`src/rtl/hcode_fifo_pkg.sv`:
```
// Shared defaults and helpers for the hcode ap_fifo buffers.
package hcode_fifo_pkg;

  localparam int DATA_W_DEF    = 128;
  localparam int DEPTH_DEF     = 16;
  localparam int AFULL_LVL_DEF = 12;

  function automatic int clog2_f(input int n);
    int r;
    r = 0;
    while ((1 << r) < n) r++;
    return r;
  endfunction

endpackage

```
`src/rtl/hcode_fifo_mem.sv`:
```
// DEPTH x DATA_W flop array: synchronous write, asynchronous read by address.
module hcode_fifo_mem #(
  parameter int DATA_W = 128,
  parameter int DEPTH  = 16,
  parameter int ADDR_W = 4
) (
  input  logic              clk,
  input  logic              we,
  input  logic [ADDR_W-1:0] waddr,
  input  logic [DATA_W-1:0] wdata,
  input  logic [ADDR_W-1:0] raddr,
  output logic [DATA_W-1:0] rdata
);

  logic [DATA_W-1:0] mem [DEPTH];

  // Storage is deliberately left out of reset.
  always_ff @(posedge clk) begin
    if (we) mem[waddr] <= wdata;
  end

  assign rdata = mem[raddr];

endmodule

```
`src/rtl/hcode_ap_fifo128.sv`:
```
// First-word-fall-through ap_fifo between shell movers and a subshell IP; one-cycle write-to-read.
// Writes while full / reads while empty are dropped; HCODE_FIFO_ERR_EN adds sticky err_ovf/err_udf.
module hcode_ap_fifo128
  import hcode_fifo_pkg::*;
#(
  parameter int DATA_W    = DATA_W_DEF,
  parameter int DEPTH     = DEPTH_DEF,
  parameter int ADDR_W    = clog2_f(DEPTH),
  parameter int AFULL_LVL = AFULL_LVL_DEF
) (
  input  logic              ap_clk,
  input  logic              ip_rst_n,
  input  logic [DATA_W-1:0] wr_din,
  input  logic              wr_write,
  output logic              wr_full,
  output logic              wr_afull,
  output logic [DATA_W-1:0] rd_dout,
  output logic              rd_empty_n,
  input  logic              rd_read,
  output logic [ADDR_W:0]   fifo_count
`ifdef HCODE_FIFO_ERR_EN
  ,output logic             err_ovf,
  output logic              err_udf
`endif
);

  localparam logic [ADDR_W:0] DEPTH_C = (ADDR_W+1)'(DEPTH);
  localparam logic [ADDR_W:0] AFULL_C = (ADDR_W+1)'(AFULL_LVL);

  logic [ADDR_W-1:0] wr_ptr;
  logic [ADDR_W-1:0] rd_ptr;
  logic [ADDR_W:0]   count;
  logic [ADDR_W:0]   count_nxt;
  logic [DATA_W-1:0] mem_rdata;
  logic              push;
  logic              pop;

  // Gating uses the registered flags, so a full+read+write cycle drops the write.
  assign push = wr_write & ~wr_full;
  assign pop  = rd_read & rd_empty_n;

  always_comb begin
    count_nxt = count;
    if (push && !pop)      count_nxt = count + 1'b1;
    else if (!push && pop) count_nxt = count - 1'b1;
  end

  always_ff @(posedge ap_clk or negedge ip_rst_n) begin
    if (!ip_rst_n) begin
      wr_ptr     <= '0;
      rd_ptr     <= '0;
      count      <= '0;
      wr_full    <= 1'b0;
      wr_afull   <= 1'b0;
      rd_empty_n <= 1'b0;
    end else begin
      if (push) wr_ptr <= wr_ptr + 1'b1;
      if (pop)  rd_ptr <= rd_ptr + 1'b1;
      count      <= count_nxt;
      wr_full    <= (count_nxt == DEPTH_C);
      wr_afull   <= (count_nxt >= AFULL_C);
      rd_empty_n <= (count_nxt != '0);
    end
  end

`ifdef HCODE_FIFO_ERR_EN
  always_ff @(posedge ap_clk or negedge ip_rst_n) begin
    if (!ip_rst_n) begin
      err_ovf <= 1'b0;
      err_udf <= 1'b0;
    end else begin
      err_ovf <= err_ovf | (wr_write & wr_full);
      err_udf <= err_udf | (rd_read & ~rd_empty_n);
    end
  end
`endif

  hcode_fifo_mem #(
    .DATA_W (DATA_W),
    .DEPTH  (DEPTH),
    .ADDR_W (ADDR_W)
  ) u_mem (
    .clk   (ap_clk),
    .we    (push),
    .waddr (wr_ptr),
    .wdata (wr_din),
    .raddr (rd_ptr),
    .rdata (mem_rdata)
  );

  // Masking with the registered flag keeps rd_dout at zero through reset and when empty.
  assign rd_dout    = rd_empty_n ? mem_rdata : '0;
  assign fifo_count = count;

endmodule

```
`config.mk`:
```
export PLATFORM = ihp-sg13g2
export DESIGN_NAME = hcode_ap_fifo128
export DESIGN_NICKNAME = d
export VERILOG_FILES = /design/src/rtl/hcode_fifo_pkg.sv /design/src/rtl/hcode_fifo_mem.sv /design/src/rtl/hcode_ap_fifo128.sv
export SDC_FILE = /design/constraint.sdc
export NUM_CORES = 2
export LEC_CHECK = 0
export ABC_CLOCK_PERIOD_IN_PS = 1530
export BUFFER_PORTS_ARGS = -buffer_cell sg13g2_buf_2
export CORE_MARGIN = 24
export CORE_UTILIZATION = 61
export DETAILED_ROUTE_END_ITERATION = 7
export GPL_ROUTABILITY_DRIVEN = 0
export HOLD_SLACK_MARGIN = 0.06
export PLACE_DENSITY_LB_ADDON = 0.08
export SLEW_MARGIN = 5
export SYNTH_ARGS = -nofsm -noshare
export SYNTH_HDL_FRONTEND = slang
export SYNTH_SLANG_ARGS = --single-unit
```
`constraint.sdc`:
```
create_clock -name ap_clk -period 1.53 [get_ports ap_clk]
set_clock_uncertainty 0.1 [all_clocks]
set_input_delay 0.306 -clock ap_clk [delete_from_list [all_inputs] [get_ports ap_clk]]
set_output_delay 0.306 -clock ap_clk [all_outputs]
set_load 0.05 [all_outputs]
```
`ihp-sg13g2_excerpts/config.mk`:
```
# Some lines of ihp-sg13g2/config.mk
# A value set with ?= is a default, which the design's own settings replace.
export DONT_USE_CELLS += \
sg13g2_lgcp_1 \
sg13g2_sighold \
sg13g2_slgcp_1 \
sg13g2_dfrbp_2
export CORE_MARGIN ?= 17.5
export PLACE_DENSITY ?= 0.65
export MIN_ROUTING_LAYER    ?= Metal2
export MAX_ROUTING_LAYER    ?= Metal5
```
`ihp-sg13g2_excerpts/tech.lef`:
```
# Some lines of ihp-sg13g2/lef/sg13g2_tech.lef
LAYER Metal2
  TYPE ROUTING ;
  DIRECTION VERTICAL ;
  PITCH 0.48 ;
  WIDTH 0.20 ;
END Metal2
LAYER Metal3
  TYPE ROUTING ;
  DIRECTION HORIZONTAL ;
  PITCH 0.42 ;
  WIDTH 0.20 ;
END Metal3
LAYER Metal4
  TYPE ROUTING ;
  DIRECTION VERTICAL ;
  PITCH 0.48 ;
  WIDTH 0.20 ;
END Metal4
LAYER Metal5
  TYPE ROUTING ;
  DIRECTION HORIZONTAL ;
  PITCH 0.42 ;
  WIDTH 0.20 ;
END Metal5
# Some lines of ihp-sg13g2/lef/sg13g2_stdcell.lef
SITE CoreSite
  CLASS CORE ;
  SIZE 0.48 BY 3.78 ;
END CoreSite
```
`ihp-sg13g2_excerpts/setRC.tcl`:
```
# Some lines of ihp-sg13g2/setRC.tcl
# Resistance in kohm and capacitance in pF, per um of wire. Final timing uses extracted values instead.
set_layer_rc -layer Metal2 -resistance 2.53519E-03 -capacitance 1.69121E-04
set_layer_rc -layer Metal3 -resistance 1.54329E-03 -capacitance 1.82832E-04
set_layer_rc -layer Metal4 -resistance 6.31424E-04 -capacitance 1.66454E-04
set_layer_rc -layer Metal5 -resistance 6.84051E-04 -capacitance 8.57431E-05
set_wire_rc -signal -resistance 2.07259E-03 -capacitance 1.73072E-04
set_wire_rc -clock -resistance 2.48603E-03 -capacitance 1.44812E-04
```
`ihp-sg13g2_excerpts/cells.lib`:
```
/* Parts of the Liberty data used for synthesis and timing (excerpt, values as in the source).
   Cells: for some kinds of gate, the type with the most instances after synthesis. Some cells of
   the worst setup path after synthesis are included. Some of that path's arcs have their delay
   table, with only the index points near the path's slews and loads. Where several tables fit an
   arc's edges, the slowest sets its delay; tables that set no delay on this path are left out.
   Further tables are examples, with their first few index points only. Other cells, attributes and
   tables are omitted. */
/* ihp-sg13g2/lib/sg13g2_stdcell_typ_1p20V_25C.lib */
library (sg13g2_stdcell_typ_1p20V_25C) {
  delay_model : table_lookup;
  capacitive_load_unit (1,pf);
  leakage_power_unit : "1pW";
  time_unit : "1ns";
  voltage_unit : "1V";
  nom_temperature : 25;
  nom_voltage : 1.2;
  operating_conditions (sg13g2_stdcell_typ_1p20V_25C) {
    process : 1;
    temperature : 25;
    voltage : 1.2;
  }
  power_lut_template (POWER_7x7ds1) {
    variable_1 : input_transition_time;
    variable_2 : total_output_net_capacitance;
  }
  lu_table_template (TIMING_DELAY_7x7ds1) {
    variable_1 : input_net_transition;
    variable_2 : total_output_net_capacitance;
  }
  power_lut_template (passive_POWER_7x1ds1) {
    variable_1 : input_transition_time;
  }
  cell (sg13g2_a21oi_1) {
    area : 9.072;
    pin (Y) {
      direction : "output";
      function : "!((A1*A2)+B1)";
      timing () {
        related_pin : "B1";
        timing_sense : negative_unate;
        timing_type : combinational;
        when : "(A1 * !A2)";
        cell_fall (TIMING_DELAY_7x7ds1) {
          index_1 ("0.0966, 0.174");
          index_2 ("0.001, 0.0234, 0.039");
          values ( \
            "0.0440485, 0.120523, 0.158282", \
            "0.0556424, 0.155019, 0.199287" \
          );
        }
      }
    }
    pin (A1) {
      direction : "input";
      capacitance : 0.00301392;
      rise_capacitance : 0.00298592;
      fall_capacitance : 0.00304192;
    }
    pin (A2) {
      direction : "input";
      capacitance : 0.00304949;
      rise_capacitance : 0.00309582;
      fall_capacitance : 0.00300316;
    }
    pin (B1) {
      direction : "input";
      capacitance : 0.00287829;
      rise_capacitance : 0.0029488;
      fall_capacitance : 0.00280779;
    }
  }
  cell (sg13g2_a221oi_1) {
    area : 14.5152;
    pin (Y) {
      direction : "output";
      function : "!((A1*A2)+(B1*B2)+C1)";
      timing () {
        related_pin : "C1";
        timing_sense : negative_unate;
        timing_type : combinational;
        when : "(!A1 * !A2 * B1 * !B2)";
        cell_rise (TIMING_DELAY_7x7ds1) {
          index_1 ("0.0186, 0.0966");
          index_2 ("0.001, 0.0234");
          values ( \
            "0.0608354, 0.227885", \
            "0.0892334, 0.26018" \
          );
        }
      }
    }
    pin (A1) {
      direction : "input";
      capacitance : 0.00296655;
      rise_capacitance : 0.00294125;
      fall_capacitance : 0.00299185;
    }
    pin (A2) {
      direction : "input";
      capacitance : 0.00300247;
      rise_capacitance : 0.00305076;
      fall_capacitance : 0.00295419;
    }
    pin (B1) {
      direction : "input";
      capacitance : 0.00292453;
      rise_capacitance : 0.00291621;
      fall_capacitance : 0.00293285;
    }
    pin (B2) {
      direction : "input";
      capacitance : 0.00302059;
      rise_capacitance : 0.00308525;
      fall_capacitance : 0.00295594;
    }
    pin (C1) {
      direction : "input";
      capacitance : 0.0028559;
      rise_capacitance : 0.00293337;
      fall_capacitance : 0.00277843;
    }
  }
  cell (sg13g2_buf_1) {
    area : 7.2576;
    cell_leakage_power : 110.317;
    pin (X) {
      direction : "output";
      function : "A";
    }
    pin (A) {
      direction : "input";
      capacitance : 0.00226339;
      rise_capacitance : 0.00229273;
      fall_capacitance : 0.00223405;
    }
  }
  cell (sg13g2_buf_2) {
    area : 9.072;
    pin (X) {
      direction : "output";
      function : "A";
      timing () {
        related_pin : "A";
        timing_sense : positive_unate;
        timing_type : combinational;
        cell_fall (TIMING_DELAY_7x7ds1) {
          index_1 ("0.0186, 0.0966");
          index_2 ("0.001, 0.0468");
          values ( \
            "0.0610477, 0.122568", \
            "0.0973287, 0.160149" \
          );
        }
      }
    }
    pin (A) {
      direction : "input";
      capacitance : 0.00261926;
      rise_capacitance : 0.002663;
      fall_capacitance : 0.00257552;
    }
  }
  cell (sg13g2_buf_4) {
    area : 14.5152;
    pin (X) {
      direction : "output";
      function : "A";
      timing () {
        related_pin : "A";
        timing_sense : positive_unate;
        timing_type : combinational;
        cell_fall (TIMING_DELAY_7x7ds1) {
          index_1 ("0.0186, 0.0966");
          index_2 ("0.001, 0.0936");
          values ( \
            "0.0624446, 0.126646", \
            "0.0998451, 0.165055" \
          );
        }
      }
    }
    pin (A) {
      direction : "input";
      capacitance : 0.00370215;
      rise_capacitance : 0.0038592;
      fall_capacitance : 0.00354511;
    }
  }
  cell (sg13g2_dfrbpq_1) {
    area : 48.9888;
    cell_leakage_power : 510.516;
    pin (Q) {
      direction : "output";
      function : "IQ";
      timing () {
        related_pin : "CLK";
        timing_sense : non_unate;
        timing_type : rising_edge;
        cell_rise (TIMING_DELAY_7x7ds1) {
          index_1 ("0.0186, 0.0966");
          index_2 ("0.0234, 0.039, 0.0648");
          values ( \
            "0.221556, 0.264872, 0.336742", \
            "0.259702, 0.303134, 0.374646" \
          );
        }
      }
    }
    pin (CLK) {
      direction : "input";
      capacitance : 0.00276968;
      rise_capacitance : 0.00296935;
      fall_capacitance : 0.00253673;
      internal_power () {
        rise_power (passive_POWER_7x1ds1) {
          index_1 ("0.0186, 0.0966");
          values ( \
            "0.0110468, 0.0106605" \
          );
        }
      }
    }
    pin (D) {
      direction : "input";
      capacitance : 0.00141962;
      rise_capacitance : 0.00140953;
      fall_capacitance : 0.00142972;
    }
    pin (RESET_B) {
      direction : "input";
      capacitance : 0.00508666;
      rise_capacitance : 0.00509659;
      fall_capacitance : 0.00507838;
    }
    ff (IQ,IQN) {
      clear : "RESET_B'";
      clocked_on : "CLK";
      next_state : "D";
    }
  }
  cell (sg13g2_mux2_1) {
    area : 18.144;
    cell_leakage_power : 246.339;
    pin (X) {
      direction : "output";
      function : "(!S*A0)+(S*A1)";
      internal_power () {
        related_pin : "S";
        rise_power (POWER_7x7ds1) {
          index_1 ("0.0186, 0.0966");
          index_2 ("0.001, 0.0234");
          values ( \
            "0.00907677, 0.00945737", \
            "0.00898543, 0.00934673" \
          );
        }
      }
    }
    pin (A0) {
      direction : "input";
      capacitance : 0.00278055;
      rise_capacitance : 0.00282301;
      fall_capacitance : 0.00273808;
    }
    pin (A1) {
      direction : "input";
      capacitance : 0.00288461;
      rise_capacitance : 0.0029269;
      fall_capacitance : 0.00284232;
    }
    pin (S) {
      direction : "input";
      capacitance : 0.00505031;
      rise_capacitance : 0.00509659;
      fall_capacitance : 0.00500403;
    }
  }
  cell (sg13g2_nand2_1) {
    area : 7.2576;
    pin (Y) {
      direction : "output";
      function : "!(A*B)";
      timing () {
        related_pin : "B";
        timing_sense : negative_unate;
        timing_type : combinational;
        cell_fall (TIMING_DELAY_7x7ds1) {
          index_1 ("0.0966, 0.174, 0.3294");
          index_2 ("0.001, 0.0234, 0.039");
          values ( \
            "0.0596944, 0.16506, 0.229528", \
            "0.0739712, 0.196359, 0.264002", \
            "0.0923331, 0.247586, 0.323694" \
          );
        }
      }
    }
    pin (A) {
      direction : "input";
      capacitance : 0.00288593;
      rise_capacitance : 0.00292764;
      fall_capacitance : 0.00284422;
    }
    pin (B) {
      direction : "input";
      capacitance : 0.00297812;
      rise_capacitance : 0.00309603;
      fall_capacitance : 0.0028602;
    }
  }
  cell (sg13g2_o21ai_1) {
    area : 9.072;
    cell_leakage_power : 126.64;
    pin (Y) {
      direction : "output";
      function : "!((A1+A2)*B1)";
      timing () {
        related_pin : "A2";
        timing_sense : negative_unate;
        timing_type : combinational;
        cell_rise (TIMING_DELAY_7x7ds1) {
          index_1 ("0.0186, 0.0966, 0.174");
          index_2 ("0.039, 0.0648");
          values ( \
            "0.323736, 0.501108", \
            "0.359716, 0.537206", \
            "0.394957, 0.572486" \
          );
        }
      }
    }
    pin (A1) {
      direction : "input";
      capacitance : 0.00337155;
      rise_capacitance : 0.00346418;
      fall_capacitance : 0.00327892;
    }
    pin (A2) {
      direction : "input";
      capacitance : 0.0033406;
      rise_capacitance : 0.00352754;
      fall_capacitance : 0.00315366;
    }
    pin (B1) {
      direction : "input";
      capacitance : 0.00320963;
      rise_capacitance : 0.00329962;
      fall_capacitance : 0.00311964;
    }
  }
}
```
Cells and area after synthesis, for the excerpt's cell types.
Instances and area: dfrbpq_1 (number 2064, area of all instances 101112.9 um^2); mux2_1 (number 2049, area of all instances 37177.1 um^2); o21ai_1 (number 392, area of all instances 3556.2 um^2); buf_1 (number 311, area of all instances 2257.1 um^2); a221oi_1 (number 129, area of all instances 1872.5 um^2); a21oi_1 (number 128, area of all instances 1161.2 um^2); buf_4 (number 108, area of all instances 1567.6 um^2); buf_2 (number 98, area of all instances 889.1 um^2); nand2_1 (number 6, area of all instances 43.5 um^2); other types (25) (number 1079, area of all instances 26461.7 um^2); total (number 6364, area of all instances 176098.9 um^2).

Cell delays on the worst setup path before layout. No wires, ideal clock.

Kind: register to output. Clock arrival at the launching flip-flop: 0.0000 ns.

Arc by arc: dfrbpq_1 (timing arc CLK -> Q, edges rise -> rise, slew at the input 0.0000 ns, load 0.0609 pF, arc delay 0.3167 ns); nand2_1 (timing arc B -> Y, edges rise -> fall, slew at the input 0.2533 ns, load 0.0036 pF, arc delay 0.0992 ns); buf_4 (timing arc A -> X, edges fall -> fall, slew at the input 0.0612 ns, load 0.0118 pF, arc delay 0.0905 ns); buf_2 (timing arc A -> X, edges fall -> fall, slew at the input 0.0257 ns, load 0.0274 pF, arc delay 0.0999 ns); buf_2 (timing arc A -> X, edges fall -> fall, slew at the input 0.0540 ns, load 0.0278 pF, arc delay 0.1138 ns); a221oi_1 (timing arc C1 -> Y, edges fall -> rise, slew at the input 0.0552 ns, load 0.0060 pF, arc delay 0.1121 ns); a21oi_1 (timing arc B1 -> Y, edges rise -> fall, slew at the input 0.1455 ns, load 0.0032 pF, arc delay 0.0601 ns); o21ai_1 (timing arc A2 -> Y, edges fall -> rise, slew at the input 0.0513 ns, load 0.0500 pF, arc delay 0.4144 ns).

Arrival: 1.3067 ns. Data required time: 1.1240 ns. Path slack: -0.1827 ns.

==> metrics <==
status=finished, violations left; failing checks=max-fanout violations, negative setup slack; post-synthesis mux area share=0.294; number of buffers created by CTS=approximately 340; Syn Std Cell Area=0.176 mm2; critical-path cell list=buf_1, buf_8, buf_16, buf_1, o21ai_1, a221oi_1, buf_2, a21oi_1, o21ai_1, buf_2, buf_8; Required @ worst endpoint=1.12 ns; vias in the first global route=64400; kind of critical path=flop to output pin; post-synth cell types=34; I/O pin total=about 270; fraction of the cycle the final worst path needs=1.53; largest family of logic cells by synthesized area=multiplexers; Max Transition Viols Final=0; Worst VDD drop=30800 uV; TritonCTS Sinks=roughly 2100; Ant. Diodes=0; Data arrival, critical path=1.93 ns; Core Box Area=around 0.29 mm2; Final #Nets=9984; Crit. End Element=output pin; Metal3 WL=147000 um; WL Metal4=6300 um; Post-DRT Antenna Nets=0; TritonCTS clock tree=done; compound-cell area share of the yosys netlist=0.0455; full die area=between 0.3 and 0.4 mm2; Final Hold Viols=0; worst reg-to-reg setup slack=about 0.03 ns; initial core utilization=0.615; Post-synth top flop=dfrbpq_1; worst path buffer plus inverter count=7; RSZ-0062 raised after global routing=true; Vias=slightly below 60000; post-synthesis cell count=6364; routed len/inst=roughly 35 um; n_taps=0; CP top delay family=buffers and inverters; number of remaining DRC errors=0; PortBufs=267; slew at the pin closest to its max-slew limit=0.352 ns; initial antenna violation count=5; Final setup viols=198; final WL=341000 um; Seq cells post-synth=around 2100; Layout area overhead=28.6%; clock root cell=buf_16; post-synthesis simple-gate area fraction=0.0169; Avg Inst Size Synth=27.7 um2; slowest cell on the critical path=dfrbpq_2; DP HPWL=250000 um; GR Util All Layers=0.124; crit-path max cell delay=0.25 ns; CTS max path bufs=4; fmax=roughly 430 MHz; Post-Layout Cell Count=9856; first-pass iteration count of the detailed router=6; Final WS setup=-0.807 ns; Metal2 wire length=188000 um; hold crit path type=input port to flop; max-cap check violation count=0; placed cells=9227; worst-skew pair later-pin latency=0.44 ns; fraction of synthesized cell area in xor and xnor cells=0.000907; total of warnings raised by yosys=1; post-layout util=0.791; fillers=9576; startpoint types=flop; pins over their fanout limit=1; Congestion Overflow GR=0; clock slew at reported path FFs=~0.030 ns; share of cells above drive strength 1=0.169; Die Span Y=585 um; starting DRC count in detailed routing=~2800; sequential-to-total area share from yosys stat=0.574; crit path max fanout=8; Leakage=just over 6000 nW; vias per std cell=6.02; num rows=141; PD cells=1130 mW/mm2; Die X=585 um; min Tclk post-route=2.34 ns; first-pass GRT wire length=~510000 um; largest net degree at the start of global routing=17; H-tree levels=6; relative slew slack=0.860
final timing paths:
kind / cells after the start / startpoint / to
min in group asynchronous: 2 / ip_rst_n / wr_afull$_DFF_PN0_
worst max-delay path: 11 / rd_ptr[0]$_DFFE_PN0P_ / rd_dout[16]
worst max register to register: 8 / wr_full$_DFF_PN0_ / u_mem.mem[3][33]$_DFFE_PP_
worst min register to register: 1 / u_mem.mem[9][65]$_DFFE_PP_ / u_mem.mem[9][65]$_DFFE_PP_
max in group asynchronous: 3 / ip_rst_n / fifo_count[4]$_DFF_PN0_
worst min-delay path: 5 / rd_read / fifo_count[2]$_DFF_PN0_
routing by layer:
| metal | global-route usage | up-vias | part of all wire |
|---|---|---|---|
| Metal1 | - | 30500 | - |
| Metal2 | 0.306 | 27900 | 0.55 |
| Metal3 | 0.198 | 844 | 0.43 |
| Metal4 | 0.00176 | 12 | 0.018 |
| Metal5 | 0 | - | 0.00067 |
cells in the final DEF, fill, tap and decap left out:
cell	synthesis	layout
inv_1	2	2
o21ai_1	392	392
nor2b_1	3	1
inv_2	1	1
dfrbpq_2	0	6
nor2b_2	1	3
mux2_1	2049	2049
dlygate4sd3_1	0	130
nor4_2	5	5
xor2_1	2	2
nand3_1	7	7
nand2b_1	259	258
and2_1	5	3
nand2b_2	1	2
nand2_1	6	5
nor3_2	1	1
inv_4	1	1
buf_1	311	491
mux4_1	384	384
nor2_1	9	7
a21oi_2	0	50
or2_1	3	3
buf_16	78	561
buf_2	98	431
and4_1	2	2
xnor2_1	9	9
tiehi	1	2048
and2_2	0	2
a21oi_1	128	78
nand2_2	2	3
buf_4	108	184
nand3b_1	1	1
a22oi_1	131	131
nor4_1	1	1
nor2_2	11	13
a221oi_1	129	129
buf_8	159	402
dfrbpq_1	2064	2058
cell usage after synthesis (all sizes together), types with 2 or more instances:
master | count | area (um2)
o21ai | 392 | 3560
and4 | 2 | 29.0
and2 | 5 | 45.4
inv | 4 | 29.0
dfrbpq | 2064 | 101000
mux4 | 384 | 14600
xnor2 | 9 | 131
nand2b | 260 | 2360
a21oi | 128 | 1160
xor2 | 2 | 29.0
nor2b | 4 | 39.9
a22oi | 131 | 1420
nor2 | 20 | 185
buf | 754 | 12000
nand3 | 7 | 63.5
a221oi | 129 | 1870
nor4 | 6 | 120
nand2 | 8 | 65.3
or2 | 3 | 27.2
mux2 | 2049 | 37200
cells by family after synthesis:
family	count (synthesis)
AND/OR/NAND/NOR	317
multiplexers	2433
AO/OA/AOI/OAI	780
other	1
XOR/XNOR	11
flip-flops	2064
buffers and inverters	758
tightest hold or removal path: cells and delay by family:
family | cells | cell delay [ns]
xor+xnor | 1 | 0.06
simple gates | 3 | 0.24
buf+inv | 1 | 0.09
through the flow:
stage / worst slack (ns) / hold WS, ns / power (mW) / TNS, ns / cell area [um2]
6_report: -0.807 / 0.205 / 256 / -88.06 / 226000
5_1_grt: -1.06 / 0.0779 / 265 / -122.85 / 226000
4_1_cts: -0.919 / 0.0661 / 253 / -104.29 / 225000
3_5_place_dp: -0.784 / 0.207 / 195 / -299.05 / 202000
3_3_place_gp: -0.461 / 0.206 / 193 / -277.56 / 202000
2_1_floorplan: -0.0682 / 0.180 / 170 / -7.32 / 192000
layout make-up:
type / instances / area (um2) / area share
Sequential cell: 2064 / 101000 / 0.447
Clock buffer: 345 / 15600 / 0.0691
Inverter: 4 / 29.0 / 0.000128
Timing Repair Buffer: 1854 / 31500 / 0.139
Tie cell: 2048 / 14900 / 0.0656
Multi-Input combinational cell: 3541 / 63300 / 0.279
report_power, final:
part | internal, mW | total [mW] | switching [mW]
clock | 32.8 | 49.2 | 16.4
combinational | 51.3 | 89.5 | 38.2
sequential | 108 | 117 | 9.08
total | 192 | 256 | 63.6
registers in the layout (all words and copies together) (netlist names):
| signal | count |
|---|---|
| rd_ptr | 4 |
| fifo_count | 5 |
| wr_afull | 1 |
| u_mem.mem | 2048 |
| wr_full | 1 |
| wr_ptr | 4 |
| rd_empty_n | 1 |
timing repair:
item / in CTS / in global routing
hold buffers: 129 / 1
setup buffers: 101 / 71
pin swaps: 180 / 137
resized for setup: 489 / 167
setup endpoints to repair: 235 / 249
endpoints found under the hold margin: 1566 / 1
(Power assumes the default switching activity.)
